## src/rtl/product_accumulator.sv

```systemverilog
// product_accumulator: sums N_TERMS handshaked multiplier products and presents the total on a valid/ready output
module product_accumulator #(
  parameter int ACC_W   = 8,
  parameter int N_TERMS = 4
) (
  input  logic             clk,
  input  logic             rst,
  input  logic             start,
  input  logic [3:0]       prod,
  input  logic             in_valid,
  output logic             in_ready,
  output logic [ACC_W-1:0] sum,
  output logic             sum_valid,
  input  logic             sum_ready,
  output logic             overflow,
  output logic             busy
);
  localparam int CW = $clog2(N_TERMS) + 1;
  typedef enum logic [1:0] {IDLE, ACC, HOLD} state_t;
  state_t state, state_nx;
  logic [CW-1:0] cnt;
  logic [ACC_W-1:0] acc;
  logic [ACC_W:0] add;
  logic accept, last, clr;
  assign add = {1'b0, acc} + (ACC_W+1)'(prod);
  assign last = cnt == CW'(N_TERMS - 1);
  assign sum = acc;
  always_comb begin
    in_ready = state == ACC;
    sum_valid = state == HOLD;
    busy = state != IDLE;
    accept = in_valid && in_ready;
    clr = start && (state == IDLE || (state == HOLD && sum_ready));
    state_nx = clr ? ACC :
               (state == ACC && accept && last) ? HOLD :
               (state == HOLD && sum_ready) ? IDLE : state;
  end
  always_ff @(posedge clk or posedge rst) begin
    if (rst) begin
      state <= IDLE;
      acc <= '0;
      cnt <= '0;
      overflow <= 1'b0;
    end else begin
      state <= state_nx;
      if (clr) begin
        acc <= '0;
        cnt <= '0;
        overflow <= 1'b0;
      end else if (accept) begin
        acc <= add[ACC_W-1:0];
        cnt <= cnt + 1'b1;
        overflow <= overflow | add[ACC_W];
      end
    end
  end
endmodule

```

## config.mk

```make
export PLATFORM = asap7
export DESIGN_NAME = product_accumulator
export DESIGN_NICKNAME = d
export VERILOG_FILES = /design/src/rtl/product_accumulator.sv
export SDC_FILE = /design/constraint.sdc
export NUM_CORES = 1
export LEC_CHECK = 0
export ABC_AREA = 0
export ABC_CLOCK_PERIOD_IN_PS = 220
export BUFFER_PORTS_ARGS = -buffer_cell BUFx4_ASAP7_75t_R
export CORE_ASPECT_RATIO = 2
export CORE_MARGIN = 1.2
export CORE_UTILIZATION = 30
export CORNER = BC
export CTS_CLUSTER_DIAMETER = 5
export CTS_CLUSTER_SIZE = 30
export DETAILED_ROUTE_END_ITERATION = 10
export HOLD_SLACK_MARGIN = 6.0
export PLACE_DENSITY_LB_ADDON = 0.15
export SLEW_MARGIN = 10
export SYNTH_ARGS = -nofsm -noshare
export SYNTH_HDL_FRONTEND = slang
export SYNTH_SLANG_ARGS = --single-unit
```

## constraint.sdc

```tcl
# times in ps, capacitances in fF
create_clock -name clk -period 220 [get_ports clk]
set_input_delay 33 -clock clk [delete_from_list [all_inputs] [get_ports clk]]
set_output_delay 33 -clock clk [all_outputs]
set_load 1 [all_outputs]
```

==> results of run 1 <==
[final timing paths]
kind | to | start | cells after the start | slack [ps]
max | sum[7]$_DFFE_PP0P_ | sum[0]$_DFFE_PP0P_ | 7 | 12
min | state[1]$_DFFE_PP0P_ | sum_ready | 3 | 22
max reg2reg | sum[7]$_DFFE_PP0P_ | sum[0]$_DFFE_PP0P_ | 7 | 12
min reg2reg | overflow$_DFFE_PP0P_ | overflow$_DFFE_PP0P_ | 2 | 47
max in group asynchronous | sum[4]$_DFFE_PP0P_ | rst | 2 | 179
min in group asynchronous | sum[6]$_DFFE_PP0P_ | rst | 2 | 23
[worst max-delay path: cells and delay by family, from the launching register on]
kind | cells | cell delay, ps
DFF | 1 | 47
AOI/OAI and AO/OA | 4 | 79
adders and majority gates | 1 | 36
and+or+nand+nor | 1 | 20
buffers and inverters | 1 | 14
[power by group]
part | leakage [uW] | internal (uW) | total [uW] | switching, uW
Clock | 0.000130 | 18.5 | 48.3 | 29.7
Sequential | 0.00156 | 146 | 199 | 53.2
Combinational | 0.00748 | 209 | 354 | 145
Total | 0.00917 | 373 | 602 | 228
[stage by stage]
| step | utilization | cell area, sq um | hold slack [ps] |
|---|---|---|---|
| after floorplan | - | 13.9 | 37.0 |
| after global placement | 0.421 | 18.0 | 46.5 |
| after detailed placement | 0.421 | 18.0 | 47.3 |
| after CTS | 0.426 | 18.2 | 20.4 |
| after global routing | 0.426 | 18.2 | 20.1 |
| final | 0.426 | 18.2 | 21.7 |
[per-layer routing]
layer  GRT usage  share of wire
M7             0              0
M5        0.0169          0.036
M3        0.0945           0.56
M2        0.0845           0.35
M4        0.0135          0.058
M6             0              0
[final cells by class]
class                   count  share of cell area
clock buffers               3              0.0120
inverters                  20              0.0529
multi-input cells          58               0.379
flip-flops and latches     14               0.292
well taps                  68               0.109
tie cells                  14              0.0337
repair buffers             22               0.122
[flip-flops by register name, indices dropped and copies added, names as in the netlist]
signal,count
sum,8
state,2
cnt,3
overflow,1
[cell families (layout without fill, tap and decap cells)]
kind of cell               count (synthesis)  in the layout  synth area share
other                                      1             14           0.00328
adders and majority gates                  3              3            0.0350
xor gates and xnor gates                   4              4            0.0503
buffers and inverters                     21             45            0.0831
AOI/OAI and AO/OA                         25             25             0.238
DFF                                       14             14             0.398
and+or+nand+nor                           26             26             0.192
[cells in the final DEF (no fill, tap or decap), types with 3 or more instances in the layout]
| master | synthesis | final |
|---|---|---|
| AO21x1_ASAP7_75t_R | 3 | 3 |
| NAND2x1_ASAP7_75t_R | 5 | 5 |
| BUFx2_ASAP7_75t_R | 0 | 3 |
| BUFx4_ASAP7_75t_R | 0 | 20 |
| INVx1_ASAP7_75t_R | 17 | 17 |
| OA211x2_ASAP7_75t_R | 4 | 4 |
| AOI21x1_ASAP7_75t_R | 3 | 3 |
| AND3x1_ASAP7_75t_R | 4 | 4 |
| AND2x2_ASAP7_75t_R | 9 | 9 |
| OA21x2_ASAP7_75t_R | 4 | 4 |
| TIEHIx1_ASAP7_75t_R | 1 | 14 |
| DFFASRHQNx1_ASAP7_75t_R | 14 | 14 |
==> reports/results.txt, run 1 <==
The run gives 143 as the net count of the finished layout. The cts-stage hold buffer count is 0. Critical path launch point type: a flop.

M4 wirelength from detailed routing: 16 um. The die extent in x was 7.12 um; the synthesized cell area was 13.3 sq um. The post-synthesis sequential element count is 14, and the total negative slack for setup checks is 0 ps.

The count of filler cells inserted in the layout was 241. The top fanout value on the critical path came out at 4. Across the run, the number of max-cap violations was 0.

The worst slack after detailed placement is 13.8 ps. Setup repair after global routing left no endpoint under its margin. The die span in y works out to 11.8 um.

The first global-routing pass estimated 452 um of wire. The region available for standard cell placement spans 42.6 sq um. The run gives 96 um as the routed length on M2. TritonCTS built the clock tree.

Clock tree synthesis found a total of 14 sinks. Among all stages on the critical path, the largest delay is contributed by DFFASRHQNx1_ASAP7_75t_R. The all-layer global routing usage is 0.0434. The post-route clock period utilization was 0.944.

The routed design has 277 um of wire. The prevailing post-synth register cell was DFFASRHQNx1_ASAP7_75t_R. At the worst endpoint, the required time is 240 ps. The slew at the pin closest to its max-slew limit was 88.0 ps; the count of endpoints failing setup in the final report was 0. After detailed routing, the M3 layer carries 154 um of wire. The routed layout has 977 vias.

Proportion of layout cells with a drive suffix above 1: 0.458. The fraction of registers with async set or reset after synthesis is 1.00, and the count of endpoints failing hold in the final timing report is 0. After detailed routing, the average wire length per cell comes to 1.39 um. The number of placed instances, taps included, is 196. The power consumption was 602 uW. The instance count of the mapped netlist was 94. The worst hold path class was primary input to flop. Summing all multi-input logic gate instances after layout gives 6.88 sq um. The number of max-slew violations in the final report was 0. Number of instances resized during post-cts repair: 0. The finished layout holds 199 standard cells, fillers aside.

The flow ran to the end, and the final reports show no timing, DRC or antenna violations. In this run the remaining antenna-violating nets after routing total 0. For the starting density of the core, the log shows 0.313. Counting instances in the post-synthesis netlist gives the leading cell types as 17 x INVx1_ASAP7_75t_R, 14 x DFFASRHQNx1_ASAP7_75t_R, 9 x AND2x2_ASAP7_75t_R.

The standby leakage power is 0.00917 uW. The leading area contributor after synthesis is DFFASRHQNx1_ASAP7_75t_R. The worst setup path is captured at a flop. The type of the worst setup path was flop to flop. The clock reaches the later pin of the worst-skew pair after 31 ps.

Summing all flip-flop and latch instances after layout gives 5.31 sq um. The proportion of netlist area held by the largest area contributor came out at 0.398. The run gives 0 as the number of design rule violations left after detail routing. After synthesis, the netlist uses 35 different library cells. For this block, the initial DRC count from the detailed router was 33. The tools report the CTS H-tree depth as 1. Routability-driven placement finished with a final weighted congestion of 0.459. For the die footprint, the log shows 84.2 sq um. For this design the ratio of total power to cell area is 33100 nW/um^2. For this run the aggregate overflow at the end of global routing stands at 0.

Derived from the worst setup path, the maximum achievable clock frequency is 4810 MHz. The synthesized area per cell came out at 0.142 sq um. The antenna diode instance count came out at 0. On the final layout, the worst clock skew is 1.61 ps.

After synthesis, the cell types taking the most area are DFFASRHQNx1_ASAP7_75t_R 40%, AND2x2_ASAP7_75t_R 5.9%, INVx1_ASAP7_75t_R 5.6%. The floorplan has 34 rows. The post-layout worst setup margin came out at 12.3 ps. The run gives 1 as the number of warnings printed during yosys synthesis. The largest single stage delay on the critical path is 47 ps.

After clock tree synthesis, the clock-pin slew on the worst setup and hold paths is 18 ps. The ratio of routed vias to standard cells was 4.91; the number of buffers created by CTS was 3. The via count of the first global-routing pass was 949.

The proportion of synthesized chip area in sequential cells came out at 0.398. Largest buffer count on any clock path: 2. The final critical delay including setup and external delays came out at 208 ps. The tools report the relative slew slack as 0.725. Entering global routing, the biggest net connects 15 pins. By instance count, the leading cell after synthesis is INVx1_ASAP7_75t_R. The number of post-CTS setup repair buffers is 0, and the peak ir drop on the vdd network is 7760 uV. The tools report the count of pins on the block boundary as 21. The tools report the library cell used as clock root buffer as BUFx2_ASAP7_75t_R.

Once detailed placement completed, the half-perimeter wirelength came to 235 um. STA puts the critical path data arrival time at 227 ps. From synthesis to final layout, the design area changed by 36.3%. Walking the worst path, the cells encountered are INVx1, AND2x2, FAx1, OAI22x1, OA211x2, AOI21x1, OA21x2.

For this run, the detailed router's first-pass iteration total came to 2. Number of input and output port buffers inserted: 20.
Note: power is estimated with default switching activity, not from simulation.
==> run 2: changes to the inputs <==
GPL_TIMING_DRIVEN = 0   (was default)
==> run 2 against run 1 <==
Routed wire length shrank 4.7%. Die area is the same. Utilization grew 0.34 points. Final area increased by 0.80%. Combinational power up 3%. Clock power grew 46%.
==> reports/results.txt, run 2 (synthesis results as in run 1) <==
The number of sinks on the clock net is 14 (unchanged), and the flip-flop and latch area is 5.31 sq um (unchanged). For the number of buffers created by CTS, the log shows 3 (unchanged). Worst setup slack for register-to-register paths: 7 ps (-5 ps). The run gives 0 (unchanged) as the count of endpoints failing setup in the final report. The tools report the placed instance count as 195 (-0.51%).

The count of filler cells inserted in the layout was 236 (-2.1%). Die span in y: 11.8 um (unchanged). STA classifies the critical path endpoint as a flop. The flip-flop count of the largest register after layout is 8 (unchanged). The logs give 0.727 (+0.00236) for the relative slew slack and 0.313 (unchanged) for the starting density of the core.

The most common cell after layout, fill and taps aside was BUFx4_ASAP7_75t_R. The wire length of the first global-routing pass is 425 um (-6.0%), and the relative area change from synthesis to final layout is 37.4%. Setup repair after global routing left no endpoint under its margin. The run gives 0 (unchanged) as the remaining number of nets flagged by the antenna check after routing. The number of instances resized during post-cts repair is 0 (unchanged), and the arrival time of the worst setup path is 234 ps (+6 ps). The run gives 199 (unchanged) as the number of non-filler instances in the completed layout. The flow ran to the end, and the final reports show no timing, DRC or antenna violations.

The die extent in x was 7.12 um (unchanged); the total via count after detailed routing was 966 (-1.1%). The placement row count was 34 (unchanged). The CTS H-tree depth was 1 (unchanged). Detailed-placement wirelength estimate: 213 um (-9.4%).

The tools report the library cell used as clock root buffer as BUFx2_ASAP7_75t_R. The number of max-slew violations in the final report is 0 (unchanged), and the standby leakage power is 0.00927 uW (+1.1%). The tools report the count of endpoints failing hold in the final timing report as 0 (unchanged). The logs give 0 (unchanged) for the cts-stage hold buffer count and 0 (unchanged) for the number of design rule violations left after detail routing. The peak ir drop on the vdd network is 7900 uV (+1.8%), and the overflow left after global routing is 0 (unchanged). The worst setup path is launched from a flop.

In this run the worst hold path is classified as primary input to flop. Number of post-CTS setup repair buffers: 0 (unchanged). Number of optimization iterations in the first detailed-route pass: 2 (unchanged).

The tools report the area used by multi-input combinational logic as 6.88 sq um (unchanged). The average routed wire per standard cell was 1.33 um (-4.7%); the clock edge transition at the registers on the reported setup and hold paths was 20 ps (+2 ps). Total negative slack for setup checks: 0 ps (unchanged).

The run gives 0.0403 (-0.00310) as the all-layer global routing usage. The setup path with the least slack is of type flop to flop. Upper clock frequency limit: 4690 MHz (-2.5%). The standard cell core area was 42.6 sq um (unchanged). For the starting DRC count in detailed routing, the log shows 18 (-45%). In the layout the commonest cells are 20 x BUFx4_ASAP7_75t_R, 17 x INVx1_ASAP7_75t_R, 14 x DFFASRHQNx1_ASAP7_75t_R, 14 x TIEHIx1_ASAP7_75t_R, 9 x AND2x2_ASAP7_75t_R. Areal power density over the cells: 34000 nW/um^2 (+2.6%). The count of pins on the block boundary was 21 (unchanged); the largest net degree at the start of global routing was 15 (unchanged). For the total detailed-routing wirelength, the log shows 264 um (-4.7%). The antenna diode instance count was 0 (unchanged). TritonCTS built the clock tree. For the worst endpoint required time, the log shows 241 ps (about the same). The die footprint is 84.2 sq um (unchanged). The number of input and output port buffers inserted came out at 20 (unchanged).

The slew at the pin closest to its max-slew limit works out to 87.2 ps (-0.756 ps). The insertion delay of the later-clocked pin in the worst-skew pair was 32 ps (about the same); the final critical delay including setup and external delays was 213 ps (+5.29 ps). The largest buffer count on any clock path was 2 (unchanged); the global placer's final weighted congestion was 0.458 (-0.11%). The post-route clock period utilization was 0.968 (+0.0241). The run gives 2.78 ps (+1.17 ps) as the largest clock skew in the final design. The count of maximum capacitance violations was 0 (unchanged); the via count of the first global-routing pass was 945 (-0.42%). The ratio of routed vias to standard cells is 4.85 (-1.1%), and the top fanout value on the critical path is 4 (unchanged). The net count of the finished layout is 142 (-0.70%).

The proportion of layout cells with a drive suffix above 1 came out at 0.458 (unchanged).
## run 2: cell types whose count changed in the layout (fill, tap and decap cells not counted)
| cell | delta |
|---|---|
| BUFx3_ASAP7_75t_R | -2 |
| BUFx6f_ASAP7_75t_R | +1 |
| BUFx8_ASAP7_75t_R | +1 |
## run 2: layout make-up
cell class | instances | share of cell area
Tap cell | 68 | 0.108
Multi-Input combinational cell | 58 | 0.375
Inverter | 20 | 0.0525
Timing Repair Buffer | 20 | 0.111
Tie cell | 14 | 0.0334
Clock buffer | 4 | 0.0215
Sequential cell | 14 | 0.290
Buffer | 1 | 0.00796
## run 2: worst max-delay path, cell delays in order, from the launching register on
cell	delay (ps)
DFFASRHQNx1_ASAP7_75t_R	49
INVx1_ASAP7_75t_R	15
AND2x2_ASAP7_75t_R	20
FAx1_ASAP7_75t_R	37
OAI22x1_ASAP7_75t_R	20
OA211x2_ASAP7_75t_R	33
AOI21x1_ASAP7_75t_R	11
OA21x2_ASAP7_75t_R	16
## run 2: routing by layer
layer,GRT usage,vias to the layer above,wire length (um),share of wire
M1,-,373,-,-
M2,0.0699,535,86,0.33
M3,0.0898,43,143,0.54
M4,0.0160,15,22,0.083
M5,0.0189,0,12,0.045
M6,0,0,0,0
M7,0,-,0,0
## run 2: final timing paths
check | start | end | depth (start not counted)
max | sum[0]$_DFFE_PP0P_ | sum[7]$_DFFE_PP0P_ | 7
min | sum_ready | state[1]$_DFFE_PP0P_ | 3
max reg2reg | sum[0]$_DFFE_PP0P_ | sum[7]$_DFFE_PP0P_ | 7
min reg2reg | overflow$_DFFE_PP0P_ | overflow$_DFFE_PP0P_ | 2
max in group asynchronous | rst | sum[5]$_DFFE_PP0P_ | 2
min in group asynchronous | rst | overflow$_DFFE_PP0P_ | 2
## run 2: where the power goes
part / internal (uW) / total (uW) / switching, uW
logic: 209 / 366 / 157
clock network: 38.7 / 70.4 / 31.6
registers: 146 / 186 / 40.5
## run 2: through the flow
stage / hold WS, ps / setup slack, ps / utilization / power [uW] / instance area [sq um]
after floorplan: 37.0 / 19.7 / - / 465 / 13.9
after global placement: 46.5 / 8.67 / 0.421 / 556 / 17.9
after detailed placement: 47.3 / 8.62 / 0.421 / 557 / 17.9
after CTS: 20.8 / 6.01 / 0.430 / 629 / 18.3
after global routing: 20.2 / 1.43 / 0.430 / 648 / 18.3
final: 21.4 / 6.99 / 0.430 / 622 / 18.3
==> run 3: changes to the inputs <==
ABC_CLOCK_PERIOD_IN_PS = 200   (was 220)
clock period = 200 ps   (was 220 ps; I/O delays follow)
==> run 3 against run 2 <==
Utilization up 0.41 points. Sequential power up 11%. Count of clock-buffer cells in the layout down 1. Via count up 2.5%. Setup slack worse by 3.0 ps. Critical path depth up 1. Final area up 0.95%. First-iteration DRC count down 56%. Sequential share of layout area down 0.27 points.
==> reports/results.txt, run 3 (synthesis results as in run 1) <==
The run finished with clean final reports. Ratio of routed vias to standard cells: 4.93 (+1.5%). The endpoint identified for the worst register-to-register timing path is sum[7]$_DFFE_PP0P_. Grouping stages by cell kind, the critical path spends the most delay in compound AO/OA/AOI/OAI gates. The master of the slowest instance on the critical path was DFFASRHQNx1_ASAP7_75t_R. For the arrival time of the worst setup path, the log shows 215 ps (-19 ps). The flip-flop count of the largest register after layout works out to 8 (unchanged). The number of buffers created by CTS is 3 (unchanged). The worst hold path belongs to the class primary input to flop. The die extent in x came out at 7.12 um (unchanged).

For the antenna diode instance count, the log shows 0 (unchanged). The cts-stage hold buffer count is 0 (unchanged), and the total detailed-routing wirelength is 274 um (+3.8%). The core utilization of the finished layout came out at 0.434 (+0.00410). In this run the critical register-to-register path is launched from sum[0]$_DFFE_PP0P_. The slew at the pin closest to its max-slew limit came out at 87.1 ps (-0.168 ps).

The tools report the number of design rule violations left after detail routing as 0 (unchanged). The worst setup path is launched from a flop. The final critical delay including setup and external delays was 196 ps (-17.0 ps); the worst setup slack for register-to-register paths was 4 ps (-3 ps). The worst setup path is captured at a flop.

The logs give 2 (unchanged) for the largest buffer count on any clock path and 4.03 ps (-2.97 ps) for the post-layout worst setup margin. The detailed-placement wirelength estimate is 224 um (+5.2%). The run gives 2 (unchanged) as the number of optimization iterations in the first detailed-route pass.

Proportion of layout cells with a drive suffix above 1: 0.481 (+0.0232). The starting density of the core is 0.313 (unchanged), and the post-route clock period utilization is 0.980 (+0.0116). The flip-flop and latch area is 5.31 sq um (unchanged), and the remaining number of nets flagged by the antenna check after routing is 0 (unchanged). The insertion delay of the later-clocked pin in the worst-skew pair was 31 ps (about the same). The count of cells along the worst register-to-register path was 8 (+1). For the overflow left after global routing, the log shows 0 (unchanged).

Tracing the worst setup path back leads to its startpoint at sum[0]$_DFFE_PP0P_. Relative slew slack: 0.728 (about the same). The count of pins on the block boundary is 21 (unchanged), and the die span in y is 11.8 um (unchanged). In the layout the commonest cells are 20 x BUFx4_ASAP7_75t_R, 15 x INVx1_ASAP7_75t_R, 14 x DFFASRHQNx1_ASAP7_75t_R, 14 x TIEHIx1_ASAP7_75t_R, 8 x AND2x2_ASAP7_75t_R.

The number of sinks on the clock net was 14 (unchanged); the worst slack after detailed placement was -8.61 ps (-17.2 ps). Largest stage delay on the critical path: 47 ps (-2 ps). The tools report the standard cell core area as 42.6 sq um (unchanged). TritonCTS built the clock tree.

For the worst endpoint required time, the log shows 219 ps (-22 ps). For the net count of the finished layout, the log shows 145 (+2.1%). The count of filler cells inserted in the layout was 254 (+7.6%); the relative area change from synthesis to final layout was 38.7%. The run gives 7740 uV (-2.0%) as the peak ir drop on the vdd network. The library cell used most frequently in the layout, excluding fill and tap cells, is BUFx4_ASAP7_75t_R.

Number of max-slew violations in the final report: 0 (unchanged). The upper clock frequency limit was 5100 MHz (+8.7%). Setup repair after global routing left no endpoint under its margin. The logs give 0 (unchanged) for the count of endpoints failing setup in the final report and 0 (unchanged) for the count of maximum capacitance violations. For the starting DRC count in detailed routing, the log shows 8 (-10).

The tools report the total via count after detailed routing as 990 (+2.5%). The via count of the first global-routing pass was 972 (+2.9%). The critical path is of the flop to flop type. The run gives 440 um (+3.5%) as the wire length of the first global-routing pass. Library cell used as clock root buffer: BUFx2_ASAP7_75t_R. The top fanout value on the critical path works out to 4 (unchanged).

Count of endpoints failing hold in the final timing report: 0 (unchanged). The tools report the worst setup path endpoint as sum[7]$_DFFE_PP0P_. The largest net degree at the start of global routing was 15 (unchanged); the average routed wire per standard cell was 1.36 um (+2.8%). For the CTS H-tree depth, the log shows 1 (unchanged).

The all-layer global routing usage was 0.0417 (+0.00136); the clock edge transition at the registers on the reported setup and hold paths was 17 ps (-2 ps). Number of buffer and inverter instances along the worst setup path: 2 (+1). The placement row count is 34 (unchanged). The largest clock skew in the final design was 2.02 ps (-0.758 ps).

Traced cell by cell, the critical path runs through INVx2, AND2x4, FAx1, BUFx3, OAI22x1, OA211x2, AND3x1, OA21x2. The depth of the critical timing path with buffers and inverters included was 8 (+1); the areal power density over the cells was 36800 nW/um^2 (+8.2%). The logs give 84.2 sq um (unchanged) for the die footprint and 0.448 (-2.2%) for the global placer's final weighted congestion.

Standby leakage power: 0.00950 uW (+2.5%). The area used by multi-input combinational logic was 6.94 sq um (+0.85%); the number of input and output port buffers inserted was 20 (unchanged).
## run 3: where the power goes
part | total [uW] | switching (uW) | internal [uW]
combinational | 422 | 179 | 244
clock | 52.0 | 31.7 | 20.4
sequential | 206 | 45.3 | 161
## run 3: worst min-delay path by stage
stage | from | to | cells after the start
after floorplan | rst | cnt[0]$_DFFE_PP0P_ | 1
after global placement | overflow$_DFFE_PP0P_ | overflow$_DFFE_PP0P_ | 2
after detailed placement | overflow$_DFFE_PP0P_ | overflow$_DFFE_PP0P_ | 2
after CTS | sum_ready | state[1]$_DFFE_PP0P_ | 3
after global routing | sum_ready | state[1]$_DFFE_PP0P_ | 3
final | sum_ready | state[1]$_DFFE_PP0P_ | 3
## run 3: area by class of cell
cell class / instances / area share
repair buffers: 23 / 0.125
multi-input cells: 58 / 0.375
plain buffers: 1 / 0.00788
well taps: 68 / 0.107
inverters: 20 / 0.0536
clock buffers: 3 / 0.0118
tie cells: 14 / 0.0331
flip-flops and latches: 14 / 0.287
## run 3: through the flow
| stage | setup TNS [ps] | power [uW] | hold WS (ps) | cell area [sq um] | cells |
|---|---|---|---|---|---|
| finish | 0 | 680 | 18.7 | 18.5 | 201 |
| global route | 0 | 710 | 17.9 | 18.5 | 201 |
| floorplan | 0 | 513 | 34.0 | 13.9 | 107 |
| detailed placement | -22.6 | 616 | 47.8 | 17.9 | 195 |
| CTS | 0 | 684 | 18.6 | 18.4 | 201 |
| global placement | -23.8 | 614 | 46.4 | 17.9 | 195 |
## run 3: what timing repair did
action,in CTS,in global routing
cloned,0,0
setup endpoints to repair,4,2
gates resized for setup,1,1
pin swaps,1,3
setup buffers,3,0
## run 3: routing by layer
metal | track usage | wire length [um] | vias to the layer above
M7 | 0 | 0 | -
M6 | 0 | 0 | 0
M5 | 0.0194 | 13 | 0
M4 | 0.0115 | 15 | 17
M3 | 0.0927 | 150 | 52
M2 | 0.0770 | 94 | 542
M1 | - | - | 379
## run 3: worst min-delay path: cells and delay by family
| kind | cells | cell delay, ps |
|---|---|---|
| buffers and inverters | 1 | 15 |
| AND/OR/NAND/NOR | 1 | 6 |
| AO/OA/AOI/OAI | 1 | 13 |
